[src/rtl/sipo_param_if.sv]
// Serial-in / word-out bundle for sipo_param.
// master drives the serial bits and word_ready_i; slave is the converter.
`timescale 1ns/1ps
interface sipo_param_if #(
    parameter int DATA_W = 8,
    parameter int CNT_W  = $clog2(DATA_W + 1)
);
    logic              data_serial_i;
    logic              valid_serial_i;
    logic              serial_ready_o;
    logic              flush_i;
    logic [DATA_W-1:0] data_parallel_o;
    logic [CNT_W-1:0]  nbits_o;
    logic              word_valid_o;
    logic              word_ready_i;
    logic              overflow_o;

    modport master (
        output data_serial_i, valid_serial_i, flush_i, word_ready_i,
        input  serial_ready_o, data_parallel_o, nbits_o,
        input  word_valid_o, overflow_o
    );

    modport slave (
        input  data_serial_i, valid_serial_i, flush_i, word_ready_i,
        output serial_ready_o, data_parallel_o, nbits_o,
        output word_valid_o, overflow_o
    );
endinterface

[src/rtl/sipo_param.sv]
// Serial-to-parallel converter with one-entry output register and backpressure.
// Optional partial-word flush is enabled by defining SIPO_FLUSH_EN.
`timescale 1ns/1ps
module sipo_param #(
    parameter int DATA_W    = 8,
    parameter int MSB_FIRST = 0,
    parameter int CNT_W     = $clog2(DATA_W + 1)
) (
    input logic         clk,
    input logic         rst_n,
    sipo_param_if.slave bus
);
    localparam logic [CNT_W-1:0] LAST   = CNT_W'(DATA_W - 1);
    localparam logic [CNT_W-1:0] FULL_N = CNT_W'(DATA_W);

    logic [DATA_W-1:0] acc;
    logic [DATA_W-1:0] acc_nx;
    logic [CNT_W-1:0]  cnt;
    logic [CNT_W-1:0]  cnt_inc;
    logic [CNT_W-1:0]  idx;
    logic [DATA_W-1:0] out_data;
    logic [CNT_W-1:0]  out_nbits;
    logic              out_full;
    logic              ovf;
    logic              ready;
    logic              accept;
    logic              last;
    logic              drain;
    logic              load;
    logic [CNT_W-1:0]  load_nbits;

    // Ready looks only at registered state, never at word_ready_i.
    assign ready   = !(out_full && cnt == LAST);
    assign accept  = bus.valid_serial_i && ready;
    assign last    = accept && cnt == LAST;
    assign drain   = out_full && bus.word_ready_i;
    assign idx     = (MSB_FIRST != 0) ? LAST - cnt : cnt;
    assign cnt_inc = cnt + CNT_W'(accept);

    always_comb begin
        acc_nx = acc;
        if (accept) acc_nx[idx] = bus.data_serial_i;
    end

`ifdef SIPO_FLUSH_EN
    logic pend;
    logic flush_req;
    logic reg_free;
    logic do_flush;

    assign flush_req = bus.flush_i || pend;
    assign reg_free  = !out_full || bus.word_ready_i;
    assign do_flush  = !last && flush_req &&
                       cnt_inc != '0 && reg_free;

    // A flush that finds the register busy waits here with its bits.
    always_ff @(posedge clk or negedge rst_n) begin
        if (!rst_n) begin
            pend <= 1'b0;
        end else if (last || do_flush) begin
            pend <= 1'b0;
        end else begin
            pend <= flush_req && cnt_inc != '0;
        end
    end

    always_comb begin
        load       = last;
        load_nbits = FULL_N;
        if (do_flush) begin
            load       = 1'b1;
            load_nbits = cnt_inc;
        end
    end
`else
    logic unused_flush;
    assign unused_flush = bus.flush_i;

    always_comb begin
        load       = last;
        load_nbits = FULL_N;
    end
`endif

    always_ff @(posedge clk or negedge rst_n) begin
        if (!rst_n) begin
            acc       <= '0;
            cnt       <= '0;
            out_data  <= '0;
            out_nbits <= '0;
            out_full  <= 1'b0;
            ovf       <= 1'b0;
        end else begin
            if (load) begin
                out_data  <= acc_nx;
                out_nbits <= load_nbits;
                out_full  <= 1'b1;
                acc       <= '0;
                cnt       <= '0;
            end else begin
                acc <= acc_nx;
                cnt <= cnt_inc;
                if (drain) out_full <= 1'b0;
            end
            if (bus.valid_serial_i && !ready) ovf <= 1'b1;
        end
    end

    assign bus.serial_ready_o  = ready;
    assign bus.data_parallel_o = out_data;
    assign bus.nbits_o         = out_nbits;
    assign bus.word_valid_o    = out_full;
    assign bus.overflow_o      = ovf;
endmodule

[src/flat_wrapper.sv]
// flat-port wrapper written by rule: the top's interface ports become plain ports
module sipo_param_flat 
#(
    parameter int DATA_W    = 8,
    parameter int MSB_FIRST = 0,
    parameter int CNT_W     = $clog2(DATA_W + 1)
)
  (clk, rst_n, bus_data_serial_i, bus_valid_serial_i, bus_flush_i, bus_word_ready_i, bus_serial_ready_o, bus_data_parallel_o, bus_nbits_o, bus_word_valid_o, bus_overflow_o);
  sipo_param_if #(.DATA_W(DATA_W), .CNT_W(CNT_W)) bus_i ();
  input logic clk;
  input logic rst_n;
  input wire logic [$bits(bus_i.data_serial_i)-1:0] bus_data_serial_i;
  input wire logic [$bits(bus_i.valid_serial_i)-1:0] bus_valid_serial_i;
  input wire logic [$bits(bus_i.flush_i)-1:0] bus_flush_i;
  input wire logic [$bits(bus_i.word_ready_i)-1:0] bus_word_ready_i;
  output wire logic [$bits(bus_i.serial_ready_o)-1:0] bus_serial_ready_o;
  output wire logic [$bits(bus_i.data_parallel_o)-1:0] bus_data_parallel_o;
  output wire logic [$bits(bus_i.nbits_o)-1:0] bus_nbits_o;
  output wire logic [$bits(bus_i.word_valid_o)-1:0] bus_word_valid_o;
  output wire logic [$bits(bus_i.overflow_o)-1:0] bus_overflow_o;
  assign bus_i.data_serial_i = bus_data_serial_i;
  assign bus_i.valid_serial_i = bus_valid_serial_i;
  assign bus_i.flush_i = bus_flush_i;
  assign bus_i.word_ready_i = bus_word_ready_i;
  assign bus_serial_ready_o = bus_i.serial_ready_o;
  assign bus_data_parallel_o = bus_i.data_parallel_o;
  assign bus_nbits_o = bus_i.nbits_o;
  assign bus_word_valid_o = bus_i.word_valid_o;
  assign bus_overflow_o = bus_i.overflow_o;
  sipo_param #(.DATA_W(DATA_W), .MSB_FIRST(MSB_FIRST), .CNT_W(CNT_W)) u_core (.clk(clk), .rst_n(rst_n), .bus(bus_i));
endmodule
[config.mk]
export PLATFORM = asap7
export DESIGN_NAME = sipo_param_flat
export DESIGN_NICKNAME = d
export VERILOG_FILES = /design/src/rtl/sipo_param_if.sv /design/src/rtl/sipo_param.sv /design/src/flat_wrapper.sv
export SDC_FILE = /design/constraint.sdc
export NUM_CORES = 1
export LEC_CHECK = 0
export ABC_AREA = 1
export BUFFER_PORTS_ARGS = -buffer_cell BUFx2_ASAP7_75t_R
export CORE_MARGIN = 2
export CORE_UTILIZATION = 53
export CORNER = WC
export CTS_BUF_LIST = BUFx4_ASAP7_75t_R
export DETAILED_ROUTE_END_ITERATION = 10
export GPL_TIMING_DRIVEN = 1
export PLACE_DENSITY = 0.76
export SYNTH_ARGS = -nofsm -noshare
export SYNTH_HDL_FRONTEND = slang
export SYNTH_SLANG_ARGS = --single-unit
[constraint.sdc]
# times in ps, capacitances in fF
create_clock -name clk -period 470 [get_ports clk]
set_input_delay 70.5 -clock clk [delete_from_list [all_inputs] [get_ports clk]]
set_output_delay 70.5 -clock clk [all_outputs]
set_load 3 [all_outputs]
# Word level (Yosys, flattened, before mapping)
# Index checks and enable logic that the tools add are counted.
# classes
n_lt_le_gt_ge,2
reduce_logical,8
addsub,1
n_mux,8
eq_ne,1
# op_table
op,n
8-bit two-way mux,2
8-bit bitwise mux,1
1-bit logical AND,6
4-bit by 1-bit adder with 4-bit output,1
4-bit by 3-bit == test with 1-bit output (second input constant),1
4-bit by 1-bit greater-or-equal comparator with 1-bit output (second input constant),1
4-bit less-than comparator (second input constant),1
4-bit two-way mux,1
1-bit demux with 3-bit select,1
1-bit two-way mux,3
2-bit nonzero test,1
1-bit zero test,1
# word_totals
output_inout_bits,15
reg_bits,23

# Longest topological paths before layout
# Gate-level depths: netlist of run 1.
# depth
ltp_word,7
ltp_mapped,8
ltp_nobuf,7

# Worst setup path before layout of run 1
# No wires, ideal clock.
# synth_timing
path_type,register to register
from,register u_core.cnt[3]
to,register u_core.out_data[1] (netlist: u_core.bus.data_parallel_o[1])
arrival_time_ps,354.9
path_buffers,1
stages_incl_launch_ff,9
t_required_ps,432.9
path_slack_ps,77.9
setup_time_ps,37.1
cell_sequence,DFFASRHQNx1 INVx5 NOR2x2 NAND2x2 OAI21x1 NOR2x1 BUFx6f NOR2x1 AOI21x1
# synth_via
elab_chain_cells,6
word_cells_on_any_way,12
# synth_lines
element,line_no,rtl
start: declaration,sipo_param.sv:18,logic [CNT_W-1:0] cnt;
start signal: assignment,sipo_param.sv:102,cnt <= cnt_inc;
4-bit by 1-bit greater-or-equal comparator with 1-bit output (not written as such) / 4-bit less-than comparator (equally long branches),sipo_param.sv:42,if (accept) acc_nx[idx] = bus.data_serial_i;
1-bit logical AND (not written as such),sipo_param.sv:42,
1-bit two-way mux (not written as such),sipo_param.sv:42,
1-bit demux with 3-bit select,sipo_param.sv:42,
8-bit bitwise mux,sipo_param.sv:42,
8-bit two-way mux,sipo_param.sv:42,
end signal: assignment,sipo_param.sv:95,out_data <= acc_nx;
end: declaration,sipo_param.sv:21,logic [DATA_W-1:0] out_data;
# Parallel ways exist; a longest one is shown, timed or not.
# A chain may end at the register's enable or synchronous reset.

# Final worst setup path of run 1
# layout_timing
from,register u_core.cnt[3]
to,output bus_serial_ready_o
# layout_via
elab_chain_cells,3
# layout_lines
element,line_no,rtl
4-bit by 3-bit == test with 1-bit output,sipo_param.sv:33,assign ready = !(out_full && cnt == LAST);
1-bit logical AND,sipo_param.sv:33,
1-bit zero test,sipo_param.sv:33,
end: declaration,flat_wrapper.sv:16,output wire logic [$bits(bus_i.serial_ready_o)-1:0] bus_serial_ready_o;
# No other way between the ends.

==> results.json, run 1 <==
{
  "clock_path_buffers": 2,
  "syn2layout_area_growth_pct": 17.9,
  "die_area_um2": 100,
  "slew_viol_final": 0,
  "post_drt_wl_per_cell_um": 1.51,
  "dp_hpwl_um": 256,
  "dieHeight_um": 10.0,
  "powerDensity_nw_per_um2": 9250,
  "core_area_um2": 33.7,
  "hold_class": "in -> async",
  "relSlewSlack": 0.554,
  "num_rows": 21,
  "critPathSlowestCell": "DFFASRHQNx1",
  "io_pins": 21,
  "totalWireLength_um": 324,
  "grt_pass1_wl_um": 556,
  "cp_slowest_stage_delay_ps": 118,
  "wl_m2_um": 119,
  "htreeDepth": 1,
  "timing.fmax_ghz": 2.28,
  "seqCellArea_um2": 8.34,
  "gp_congestion": 0.492,
  "clkTransAtPathRegs_ps": 34,
  "vias": 1206,
  "yosys.area_share.simple": 0.252,
  "drtIter0Drc": 19,
  "drcViolationCount": 0,
  "numCtsBuffers": 3,
  "port_buffers": 16,
  "cp.arrival_ps": 367,
  "dr_wl_m3_um": 168,
  "outcome": "finished clean",
  "ant_nets": 0,
  "initial_core_util": 0.566,
  "reg2reg_setup_slack_ps": 70,
  "synth_cells": 132,
  "path_common_cell": "BUFx2",
  "cp-end-kind": "output port",
  "grtUsageTotal": 0.0433,
  "synthXorXnorAreaFrac": 0.00841,
  "fillers": 194,
  "grt_max_degree": 23,
  "syn-cell-area_um2": 19.1,
  "clk_latency_ps": 74,
  "hold_viol_final": 0,
  "path_buf_inv": 3,
  "antennaDiodeCount": 0,
  "cts.sinks": 22,
  "worstPathCellList": "INVx5 -> NOR2x2 -> BUFx2 -> NAND3x2 -> BUFx2",
  "critPathKind": "reg -> out",
  "r2r-start": "u_core.cnt[1]",
  "crit_fanout": 7,
  "cp.required_ps": 400,
  "grt-ovfl-total": 0,
  "ys.flop_type": "DFFASRHQNx1",
  "drive_gt1_frac": 0.214,
  "fin_nets": 181,
  "rr_worst_depth": 7,
  "multi_input_area_um2": 8.85,
  "tritoncts": "done",
  "rsz0062_at_grt": "no",
  "dr.pass1.iters": 4,
  "finClkSkew_ps": 3.58,
  "r2r-end": "u_core.bus.data_parallel_o[0]",
  "p_total_w": 0.000208,
  "tns_ps": 0,
  "setup-violations-final": 0,
  "synth_compound_area_frac": 0.204,
  "chipWidth_um": 10.0,
  "maxCapViolCount": 0,
  "tightest_slew_ps": 143,
  "routed_via_density": 5.61,
  "synthArstFlopShare": 1.00,
  "peakVddDrop_mv": 2.40,
  "synth_fa_ha_area_frac": 0,
  "syn_area_per_cell_um2": 0.144,
  "ys.warnings.count": 1,
  "route.m4.wl_um": 23,
  "yosysSeqAreaShare": 0.437,
  "cp-start-kind": "flop",
  "grt_pass1_vias": 1208,
  "fin_crit_ps": 438,
  "ys_seq_elements": 22,
  "p_leak_nw": 189,
  "cp_top_family": "flip-flops",
  "synth_comb_area_leader": "simple AND/OR/NAND/NOR gates",
  "min_period_over_period": 0.932,
  "clockRootBuffer": "BUFx4",
  "synth_cell_types": 23
}
-- routing by layer --
| layer | share of wire | vias to the layer above | track usage |
|---|---|---|---|
| M1 | - | 466 | - |
| M2 | 0.37 | 670 | 0.0852 |
| M3 | 0.52 | 55 | 0.0931 |
| M4 | 0.071 | 15 | 0.0159 |
| M5 | 0.040 | 0 | 0.0151 |
| M6 | 0 | 0 | 0 |
| M7 | 0 | - | 0 |
-- registers in the layout, summed over array words and instances, names as in the netlist --
register                    cells
u_core.bus.nbits_o              1
u_core.bus.word_valid_o         1
u_core.cnt                      4
u_core.acc                      7
u_core.bus.data_parallel_o      8
u_core.bus.overflow_o           1
-- through the flow --
stage,instance area (µm²),utilization,setup slack (ps),hold WS (ps),std cells
CTS,22.4,0.665,28.1,1.43,214
global route,22.5,0.668,18.4,12.5,215
finish,22.5,0.668,32.2,10.8,215
detailed placement,21.9,0.650,57.1,83.1,208
floorplan,20.1,-,77.9,42.3,155
global placement,21.9,0.650,65.1,80.4,208
-- cells in the final DEF (no fill, tap or decap) --
cell,synthesis,final
AND2x2,1,1
AO21x1,6,6
AOI21x1,23,23
BUFx2,5,23
BUFx3,1,1
BUFx4,0,3
DFFASRHQNx1,22,22
INVx1,17,17
INVx2,1,1
INVx5,1,1
NAND2x1,12,12
NAND2x2,1,1
NAND3x1,6,6
NAND3x2,1,1
NOR2x1,18,18
NOR2x2,3,3
NOR3x1,1,1
OA21x2,1,1
OAI21x1,5,5
OR3x1,1,1
TIEHIx1,1,22
TIELOx1,1,3
XOR2x2,1,1
-- synthesized netlist by cell type, types with 3 or more instances --
library cell	n	area (µm²)
DFFASRHQNx1	22	8.34
OAI21x1	5	0.583
NAND3x1	6	0.962
AO21x1	6	0.525
NOR2x2	3	0.437
NAND2x1	12	1.05
BUFx6f	3	0.437
BUFx2	5	0.365
INVx1	17	0.744
AOI21x1	23	2.68
NOR2x1	18	1.57
-- cells by family (layout without fill, tap and decap cells) --
family | count (synthesis) | after routing
compound gates | 35 | 35
xor+xnor | 1 | 1
buf+inv | 28 | 46
flops | 22 | 22
other cells | 2 | 25
simple gates | 44 | 44
-- where the power goes --
part / internal [W] / leakage [nW] / switching, W / total [W]
clock: 0.00000907 / 4.95 / 0.0000121 / 0.0000212
sequential: 0.0000640 / 50.7 / 0.0000120 / 0.0000760
combinational: 0.0000402 / 133 / 0.0000704 / 0.000111
total: 0.000113 / 189 / 0.0000945 / 0.000208
-- cell type report --
cell class / instances / share of cell area
Multi-Input combinational cell: 80 / 0.394
Sequential cell: 22 / 0.371
Timing Repair Buffer: 24 / 0.0785
Tap cell: 42 / 0.0545
Tie cell: 25 / 0.0486
Inverter: 19 / 0.0402
Clock buffer: 3 / 0.0136
-- worst max-delay path by stage --
stage	startpoint	endpoint	slack [ps]	cells past startpoint
floorplan	u_core.cnt[3]	u_core.bus.data_parallel_o[1]	78	8
global placement	u_core.cnt[3]	u_core.bus.data_parallel_o[3]	65	8
detailed placement	u_core.cnt[3]	u_core.bus.data_parallel_o[6]	57	8
CTS	u_core.cnt[3]	bus_serial_ready_o	28	5
global route	u_core.cnt[3]	bus_serial_ready_o	18	5
finish	u_core.cnt[3]	bus_serial_ready_o	32	5
-- timing repair --
item,in CTS,in global routing
setup buffers,3,0
endpoints found under the hold margin,0,1
gates resized for setup,0,0
hold buffers,0,1
endpoints found under the setup margin,1,0
Note: power is estimated with default switching activity, not from simulation.
==> run 2, diff against run 1 <==
CORE_MARGIN = unset   (was 2)
==> run 2 against run 1 <==
Effect of this change:
- non-clock buffer count stayed put
- first-iteration DRC count is 79% higher
- count of clock-buffer cells in the layout stayed put
- wire length is 12% lower
- critical endpoint unchanged
- combinational power hardly changed
- global-route usage is 1.8 points higher
- die area is 36% lower
- highest routed layer unchanged
- register-to-register slack hardly changed
- critical path type unchanged
==> results.json, run 2 (synthesized netlist as in run 1, its figures left out) <==
{
  "tns_ps": 0,
  "r2r-end": "u_core.bus.data_parallel_o[4]",
  "grt_max_degree": 23,
  "drtIter0Drc": 34,
  "drcViolationCount": 0,
  "cp.arrival_ps": 368,
  "slew_viol_final": 0,
  "critPathKind": "reg -> out",
  "rsz0062_at_grt": "no",
  "final_util": 0.671,
  "ant_nets": 0,
  "drive_gt1_frac": 0.218,
  "cts.sinks": 22,
  "cp-startpoint": "u_core.cnt[3]",
  "peakVddDrop_mv": 3.00,
  "route.m4.wl_um": 19,
  "finClkSkew_ps": 4.68,
  "tritoncts": "done",
  "dp_slack_ps": 61.0,
  "core_area_um2": 33.7,
  "final_area_um2": 22.6,
  "timing.fmax_ghz": 2.28,
  "chipWidth_um": 8.00,
  "p_leak_nw": 192,
  "clk_latency_ps": 76,
  "r2r-start": "u_core.cnt[1]",
  "post_drt_wl_per_cell_um": 1.32,
  "hold_class": "in -> async",
  "min_period_over_period": 0.933,
  "cts_resized": 0,
  "cp-start-kind": "flop",
  "setup-violations-final": 0,
  "wl_m2_um": 103,
  "clockRootBuffer": "BUFx4",
  "p_total_w": 0.000210,
  "powerDensity_nw_per_um2": 9280,
  "totalWireLength_um": 286,
  "dieHeight_um": 8.00,
  "final.setup.worst_slack_ps": 31.5,
  "largest_reg_flops": 8,
  "final_cell_mix": "23 x AOI21x1, 23 x BUFx2, 22 x DFFASRHQNx1, 22 x TIEHIx1, 18 x NOR2x1",
  "routed_via_density": 5.37,
  "gp_congestion": 0.472,
  "hold_viol_final": 0,
  "die_area_um2": 64.0,
  "dpl_cell_area_um2": 21.9,
  "syn2layout_area_growth_pct": 18.5,
  "crit_fanout": 7,
  "rr_worst_depth": 7,
  "initial_core_util": 0.566,
  "cp-end-kind": "output port",
  "dr_wl_m3_um": 145,
  "num_rows": 21,
  "reg2reg_setup_slack_ps": 71,
  "outcome": "finished clean",
  "tightest_slew_ps": 144,
  "vias": 1160,
  "clkTransAtPathRegs_ps": 38,
  "crit_end": "bus_serial_ready_o",
  "cp.required_ps": 400,
  "port_buffers": 16,
  "grt-ovfl-total": 0,
  "fin_crit_ps": 439,
  "fin_nets": 181,
  "numCtsBuffers": 3,
  "clock_path_buffers": 2,
  "maxCapViolCount": 0,
  "grt_pass1_vias": 1233,
  "dr.pass1.iters": 2,
  "io_pins": 21,
  "dp_hpwl_um": 221,
  "grt_pass1_wl_um": 511,
  "grtUsageTotal": 0.0611,
  "htreeDepth": 1,
  "relSlewSlack": 0.550,
  "antennaDiodeCount": 0
}
run 2: changes by cell type in the layout (fill, tap and decap cells not counted), sizes merged:
cell | previous run | this run
INV | 19 | 20
run 2: worst min-delay path by stage:
stage	endpoint	slack [ps]	cells after the start
2_1_floorplan	u_core.acc[0]	42	0
3_3_place_gp	u_core.bus.nbits_o[3]	80	1
3_5_place_dp	u_core.bus.nbits_o[3]	82	1
4_1_cts	u_core.bus.data_parallel_o[6]	10	1
5_1_grt	u_core.bus.data_parallel_o[6]	11	1
6_report	u_core.bus.data_parallel_o[6]	9	1
run 2: worst max-delay path: stages, from the launching register on:
cell and delay (ps):
DFFASRHQNx1 119, INVx5 19, NOR2x2 20, BUFx2 55, NAND3x2 37, BUFx2 42
run 2: routing by layer:
layer	vias up	track usage	part of all wire
M1	467	-	-
M3	47	0.128	0.51
M2	628	0.123	0.36
M5	0	0.0349	0.059
M7	-	0	0
M4	18	0.0151	0.066
M6	0	0	0
run 2: metrics by stage:
step	hold slack (ps)	instances
after floorplan	42.3	155
after global placement	80.5	208
after detailed placement	82.1	208
after CTS	9.99	216
after global routing	11.0	216
final	9.05	216
run 2: repair_timing:
item / CTS / global route
setup buffers: 3 / 0
endpoints found under the hold margin: 1 / 0
hold buffers: 1 / 0
endpoints found under the setup margin: 1 / 0
run 2: report_power, final:
part           switching, W  total [W]  internal (W)  leakage [nW]
clock             0.0000136  0.0000231    0.00000950          5.66
sequential        0.0000121  0.0000761     0.0000640          50.7
combinational     0.0000698   0.000111     0.0000406           136
total             0.0000955   0.000210      0.000114           192
run 2: layout make-up:
| cell class | instances | area (µm²) |
|---|---|---|
| fillers | 189 | 11.1 |
| multi-input cells | 80 | 8.85 |
| flip-flops and latches | 22 | 8.34 |
| repair buffers | 24 | 1.82 |
| well taps | 42 | 1.22 |
| tie cells | 25 | 1.09 |
| inverters | 19 | 0.904 |
| clock buffers | 3 | 0.306 |
| clock inverters | 1 | 0.0583 |
